`src/rtl/msx_bus_initiator.sv`:
```
// MSX cartridge bus initiator: turns one request into a SETUP/STROBE/HOLD bus cycle, one request in flight.
// REQ_READY only in IDLE; RSP_VALID pulses on the first HOLD cycle; WAIT_n stretches STROBE up to TIMEOUT.
module msx_bus_initiator #(
  parameter int SETUP_CYC  = 2,
  parameter int STROBE_CYC = 4,
  parameter int HOLD_CYC   = 1,
  parameter int TIMEOUT    = 1023,
  parameter int RST_CYC    = 64
) (
  input  logic        CLK,
  input  logic        RESET_n,
  input  logic        REQ_VALID,
  output logic        REQ_READY,
  input  logic        REQ_WRITE,
  input  logic        REQ_IO,
  input  logic [15:0] REQ_ADDR,
  input  logic [7:0]  REQ_WDATA,
  input  logic        SOFT_RST,
  output logic        RSP_VALID,
  output logic [7:0]  RSP_RDATA,
  output logic        RSP_TIMEOUT,
  output logic [15:0] ADDR,
  output logic [7:0]  DIN,
  input  logic [7:0]  DOUT,
  output logic        SLTSL_n,
  output logic        MERQ_n,
  output logic        IORQ_n,
  output logic        RD_n,
  output logic        WR_n,
  output logic        CS1_n,
  output logic        CS2_n,
  output logic        CS12_n,
  output logic        M1_n,
  output logic        RFSH_n,
  input  logic        WAIT_n,
  output logic        BUS_RESET_n
);

  typedef enum logic [2:0] {S_BRST, S_IDLE, S_SETUP, S_STROBE, S_HOLD} state_t;

  localparam logic [3:0] L_SETUP_LAST = 4'(SETUP_CYC - 1);
  localparam logic [3:0] L_STB_LAST   = 4'(STROBE_CYC - 1);
  localparam logic [3:0] L_HOLD_LAST  = 4'(HOLD_CYC - 1);
  localparam logic [9:0] L_TO_LAST    = 10'(TIMEOUT - 1);
  localparam logic [7:0] L_RST_LAST   = 8'(RST_CYC - 1);

  state_t      r_state, w_state_nxt;
  logic [3:0]  r_cnt, w_cnt_nxt;
  logic [7:0]  r_rst_cnt, w_rst_cnt_nxt;
  logic [9:0]  r_wcnt, w_wcnt_nxt;
  logic        r_write, r_io, r_timeout, r_srst_pend;
  logic [15:0] r_addr;
  logic [7:0]  r_wdata, r_rdata;
  logic        w_accept, w_done, w_to, w_bus_act, w_stb_done, w_mem_rd;

  assign w_bus_act  = (r_state == S_SETUP) || (r_state == S_STROBE);
  assign w_stb_done = (r_cnt == L_STB_LAST);
  assign w_mem_rd   = !r_io && !r_write;
  assign M1_n        = 1'b1;
  assign RFSH_n      = 1'b1;
  assign RSP_RDATA   = r_rdata;
  assign RSP_TIMEOUT = r_timeout;

  always_comb begin
    w_state_nxt   = r_state;
    w_cnt_nxt     = r_cnt;
    w_rst_cnt_nxt = r_rst_cnt;
    w_wcnt_nxt    = r_wcnt;
    w_accept      = 1'b0;
    w_done        = 1'b0;
    w_to          = 1'b0;
    REQ_READY     = 1'b0;
    RSP_VALID     = 1'b0;
    BUS_RESET_n   = 1'b1;
    ADDR          = 16'h0000;
    DIN           = 8'h00;
    SLTSL_n       = 1'b1;
    MERQ_n        = 1'b1;
    IORQ_n        = 1'b1;
    RD_n          = 1'b1;
    WR_n          = 1'b1;
    CS1_n         = 1'b1;
    CS2_n         = 1'b1;
    CS12_n        = 1'b1;

    if (w_bus_act) begin
      ADDR    = r_addr;
      DIN     = r_write ? r_wdata : 8'h00;
      SLTSL_n = r_io;
      MERQ_n  = r_io;
      IORQ_n  = !r_io;
      if (w_mem_rd) begin
        CS1_n  = !(r_addr[15:14] == 2'b01);
        CS2_n  = !(r_addr[15:14] == 2'b10);
        CS12_n = !(r_addr[15] ^ r_addr[14]);
      end
    end

    case (r_state)
      S_BRST: begin
        BUS_RESET_n = 1'b0;
        if (r_rst_cnt == L_RST_LAST) begin
          w_state_nxt   = S_IDLE;
          w_rst_cnt_nxt = 8'd0;
        end else begin
          w_rst_cnt_nxt = r_rst_cnt + 8'd1;
        end
      end
      S_IDLE: begin
        // A soft reset request withdraws READY so a same-cycle request is never handshaken.
        REQ_READY = !SOFT_RST;
        if (SOFT_RST) begin
          w_state_nxt   = S_BRST;
          w_rst_cnt_nxt = 8'd0;
        end else if (REQ_VALID) begin
          w_accept    = 1'b1;
          w_state_nxt = S_SETUP;
          w_cnt_nxt   = 4'd0;
        end
      end
      S_SETUP: begin
        if (r_cnt == L_SETUP_LAST) begin
          w_state_nxt = S_STROBE;
          w_cnt_nxt   = 4'd0;
          w_wcnt_nxt  = 10'd0;
        end else begin
          w_cnt_nxt = r_cnt + 4'd1;
        end
      end
      S_STROBE: begin
        RD_n = r_write;
        WR_n = !r_write;
        if (!WAIT_n && (r_wcnt == L_TO_LAST)) begin
          w_to        = 1'b1;
          w_done      = 1'b1;
          w_state_nxt = S_HOLD;
          w_cnt_nxt   = 4'd0;
          w_wcnt_nxt  = 10'd0;
        end else if (w_stb_done && WAIT_n) begin
          w_done      = 1'b1;
          w_state_nxt = S_HOLD;
          w_cnt_nxt   = 4'd0;
          w_wcnt_nxt  = 10'd0;
        end else begin
          if (!w_stb_done) w_cnt_nxt = r_cnt + 4'd1;
          w_wcnt_nxt = WAIT_n ? 10'd0 : r_wcnt + 10'd1;
        end
      end
      S_HOLD: begin
        ADDR      = r_addr;
        RSP_VALID = (r_cnt == 4'd0);
        if (r_cnt == L_HOLD_LAST) begin
          if (r_srst_pend || SOFT_RST) begin
            w_state_nxt   = S_BRST;
            w_rst_cnt_nxt = 8'd0;
          end else begin
            w_state_nxt = S_IDLE;
          end
        end else begin
          w_cnt_nxt = r_cnt + 4'd1;
        end
      end
      default: begin
        w_state_nxt   = S_BRST;
        w_rst_cnt_nxt = 8'd0;
      end
    endcase
  end

  always_ff @(posedge CLK or negedge RESET_n) begin
    if (!RESET_n) begin
      r_state   <= S_BRST;
      r_cnt     <= 4'd0;
      r_rst_cnt <= 8'd0;
      r_wcnt    <= 10'd0;
    end else begin
      r_state   <= w_state_nxt;
      r_cnt     <= w_cnt_nxt;
      r_rst_cnt <= w_rst_cnt_nxt;
      r_wcnt    <= w_wcnt_nxt;
    end
  end

  always_ff @(posedge CLK or negedge RESET_n) begin
    if (!RESET_n) begin
      r_write     <= 1'b0;
      r_io        <= 1'b0;
      r_addr      <= 16'h0000;
      r_wdata     <= 8'h00;
      r_rdata     <= 8'h00;
      r_timeout   <= 1'b0;
      r_srst_pend <= 1'b0;
    end else begin
      if (w_accept) begin
        r_write <= REQ_WRITE;
        r_io    <= REQ_IO;
        r_addr  <= REQ_ADDR;
        r_wdata <= REQ_WDATA;
      end
      if (w_done) begin
        r_timeout <= w_to;
        if (w_to)          r_rdata <= 8'hFF;
        else if (!r_write) r_rdata <= DOUT;
      end
      // Pending only matters while a transaction is in flight; it is consumed on entry to BRST.
      if (w_state_nxt == S_BRST)
        r_srst_pend <= 1'b0;
      else if (SOFT_RST && (w_bus_act || (r_state == S_HOLD)))
        r_srst_pend <= 1'b1;
    end
  end

endmodule
```
`config.mk`:
```
export PLATFORM = asap7
export DESIGN_NAME = msx_bus_initiator
export DESIGN_NICKNAME = d
export VERILOG_FILES = /design/src/rtl/msx_bus_initiator.sv
export SDC_FILE = /design/constraint.sdc
export NUM_CORES = 1
export LEC_CHECK = 0
export BUFFER_PORTS_ARGS = -buffer_cell BUFx4_ASAP7_75t_R
export CORE_UTILIZATION = 35
export CORNER = TC
export CTS_CLUSTER_SIZE = 20
export DETAILED_ROUTE_END_ITERATION = 16
export PLACE_DENSITY = 0.65
export SYNTH_ARGS = -nofsm -noshare
export SYNTH_HDL_FRONTEND = slang
export SYNTH_SLANG_ARGS = --single-unit
```
`constraint.sdc`:
```
# times in ps, capacitances in fF
create_clock -name CLK -period 535 [get_ports CLK]
set_clock_uncertainty 5 [all_clocks]
set_input_delay 160.5 -clock CLK [delete_from_list [all_inputs] [get_ports CLK]]
set_output_delay 160.5 -clock CLK [all_outputs]
set_load 3 [all_outputs]
```
==> impl_results.md <==
* Max-cap viol count at 0
* Status: finished clean
* Area growth from synthesis to final layout at 29.0%
* Buffer depth of the longest clock path at 2
* Number of endpoints with negative hold slack in the final report at 0
* Cell type contributing the most total cell area after synthesis: DFFASRHQNx1
* Post-layout minimum cycle time at 514 ps
* Root buffer cell: BUFx4
* Count of pins on the block boundary at 85
* Crit end category: primary output
* Number of resized instances in the post-cts repair step at 0
* Delay of the slowest cell on the worst path at 86 ps
* Die outline height at 13.7 um
* Number of global-route vias before repair at 3317
* Width of the die at 13.7 um
* Fmax at 1940 MHz
* Sequential cell area fraction in the yosys report at 48.1%
* Post-synthesis sequential element count at 61
* Net Sw Power at 0.159 mW
* Number of input and output port buffers inserted at 82
* Routed via count divided by cell count at 6.26
* Share of total power consumed by net switching at 35.9%
* Count leader, synth: DFFASRHQNx1
* Yosys top cell area share at 48.1%
* Leak pwr at 49.5 nW
* Sinks on Clock Net at 61
* Number of warnings issued by yosys at 1
* Routed via count at 3558
* Portion of the clock cycle consumed by the worst path in the final layout at 96.2%
* Max-Slew Margin vs Limit at 53.0%
* GRT Util Overall at 6.43%
* Relative contribution of sequential cells to total power at 39.5%
* Cell repeated most along the worst path: AND2x2
* Share of post-route cells with drive strength above 1 at 29.7%
* ANT nets after route at 0
* Count of fill cells added during filler insertion at 700
* Share of total power in combinational logic at 36.0%
* Unrepaired setup endpoints after global routing: no
* Worst hold path type: flop to flop
* Total die area at 188 um^2
* Clock Latency Late Sink at 61 ps
* Synth async-reset ratio at 100%
* Count of unique library cells instantiated by Yosys at 31
* Pre-antenna DRT Iters at 3
* Floorplan row count at 43
* Crit path max fanout at 8
* Post-synthesis cell area at 48.1 um^2
* Largest net degree at the start of global routing at 62
* R2r startpoint: r_state[1]
* Detailed placement HPWL at 722 um
* Final setup violating endpoints at 0
* Post-CTS Setup Inserts at 0
* Data arrival time of the critical path at 349 ps
* Worst vdd rail ir drop at 1.75 mV
* Leftover overflow at the end of global routing at 0
* CTS tree: built
* Routability cong. at 0.556
* H-tree depth reported by CTS at 3
* Starting utilization of the core area at 35.5%
* DRC at 0
* Mapped Cells at 343
* Flip-flop cell with the highest count after synthesis: DFFASRHQNx1
* Power density cells at 7150 mW/mm^2
* Final-stage net count at 516
* Kind of launch point of the worst setup path: flop
* Max-slew violations at 0
* Hold wc startpoint: r_rst_cnt[5]
* Mean post-synth cell area at 0.140 um^2
* Total wire length at 977 um
* Top cells by area in the synthesized netlist: DFFASRHQNx1 (48%), NOR2x1 (11%), AO21x1 (6.9%), OR3x1 (4.5%), OA21x2 (3.4%)
* Critical setup path kind: flop to primary output
* Endpoint required time on the critical path at 370 ps
* Iter 0 DRT Violations at 113
* Number of buffers inserted by hold repair at cts at 0
* End-of-flow core utilization at 45.8%
* Transition time at the pin with the least slew margin at 150 ps
* First-pass GRT wire length at 1.59 mm
* Crit path max-delay cell type: DFFASRHQNx1
* Final setup TNS at 0 ps
* Ant. Diodes at 0
* Clock transition at the registers of the reported paths at 20 ps
* Core region area at 135 um^2
* Worst setup path startpoint: r_state[1]
* Leading post-synthesis cells by instance count: DFFASRHQNx1 (61), NOR2x1 (60), AO21x1 (38), INVx1 (28), OR3x1 (25)
* Cell chain of the critical path: INVx1 -> AND2x2 -> NAND2x1 -> OR2x2 -> OR3x1 -> AND2x2 -> BUFx4
* Clock Power Share at 24.5%
* Internal power consumption at 0.285 mW
* Detail-routed net length per standard cell at 1.72 um
* Clock buffer count from CTS at 9
registers in the layout, indices dropped and copies added (netlist names), 3 cells and up:
register / flops
r_rst_cnt: 8
r_addr: 16
r_cnt: 4
r_state: 3
RSP_RDATA: 8
r_wdata: 8
r_wcnt: 10
layout by cell type (no fill, tap or decap):
cell type	Yosys	final
BUFx4	0	91
TIEHIx1	1	63
DFFASRHQNx1	61	61
NOR2x1	60	60
AO21x1	38	38
INVx1	28	28
OR3x1	25	25
NAND2x1	16	16
OA21x2	16	16
AND2x2	11	11
AND3x1	11	11
OR4x1	9	9
OR2x2	8	8
OAI21x1	8	8
AOI21x1	5	5
AO32x1	3	3
AND4x1	3	3
XOR2x2	3	3
BUFx8	0	3
OR5x1	2	2
NOR3x1	2	2
OA31x2	2	2
INVx2	1	1
OR4x2	1	1
AND3x2	1	1
AO22x1	1	1
NAND3x1	1	1
AND5x1	1	1
AO221x1	1	1
OAI22x1	1	1
BUFx10	0	1
INVx4	0	1
INVx3	0	1
BUFx2	21	1
BUFx6f	1	1
BUFx3	1	1
cell families (layout without fill, tap and decap cells):
group                  count (synthesis)  after routing  synth area share (%)
AO/OA/AOI/OAI                         75             75                  16.0
XOR/XNOR                               3              3                  1.00
buffers and inverters                 52            129                  6.33
flip-flops                            61             61                  48.1
other                                  1             63                0.0909
AND/OR/NAND/NOR                      151            151                  28.5
metal layers:
layer | routed length (um) | global-route usage [%] | vias up
M7 | 0 | 0 | -
M6 | 0 | 0 | 0
M5 | 51 | 2.87 | 0
M4 | 114 | 3.70 | 52
M3 | 447 | 11.7 | 220
M2 | 364 | 13.7 | 1940
M1 | - | - | 1346
area by class of cell:
type                    count  area [um^2]  area share, %
clock inverters             2        0.160          0.258
well taps                  86         2.51           4.04
repair buffers             84         8.60           13.9
flip-flops and latches     61         23.1           37.3
clock buffers              14         1.72           2.77
multi-input cells         229         21.9           35.3
inverters                  29         1.28           2.07
tie cells                  63         2.76           4.44
stage by stage:
stage,area [um^2],worst slack [ps],hold WS (ps),power [mW],instances
2_1_floorplan,50.8,112,55.3,0.297,405
3_3_place_gp,60.2,96.7,57.2,0.337,552
3_5_place_dp,60.2,91.4,57.8,0.338,552
4_1_cts,62.1,21.0,57.6,0.446,568
5_1_grt,62.1,7.34,60.2,0.460,568
6_report,62.1,20.5,57.6,0.444,568
power groups by stage:
stage | Clock, mW | Combinational [mW] | Sequential (mW)
2_1_floorplan | 0 | 0.129 | 0.167
3_3_place_gp | 0 | 0.159 | 0.178
3_5_place_dp | 0 | 0.160 | 0.178
4_1_cts | 0.111 | 0.161 | 0.175
5_1_grt | 0.115 | 0.168 | 0.177
6_report | 0.109 | 0.160 | 0.175
worst paths after layout:
kind | cells past startpoint | slack, ps | endpoint
worst min-delay path | 1 | 58 | r_rst_cnt[5]
worst min register to register | 1 | 58 | r_rst_cnt[5]
min in group asynchronous | 1 | 120 | r_wcnt[8]
max in group asynchronous | 1 | 367 | r_addr[5]
worst max register to register | 6 | 187 | r_wcnt[7]
worst max-delay path | 7 | 21 | CS12_n
worst max-delay path, delay by kind of cell (launching register included):
kind / cells / cell delay [ps]
buf+inv: 2 / 67
flops: 1 / 86
simple gates: 5 / 133
Power figures use the tool's default switching activity.
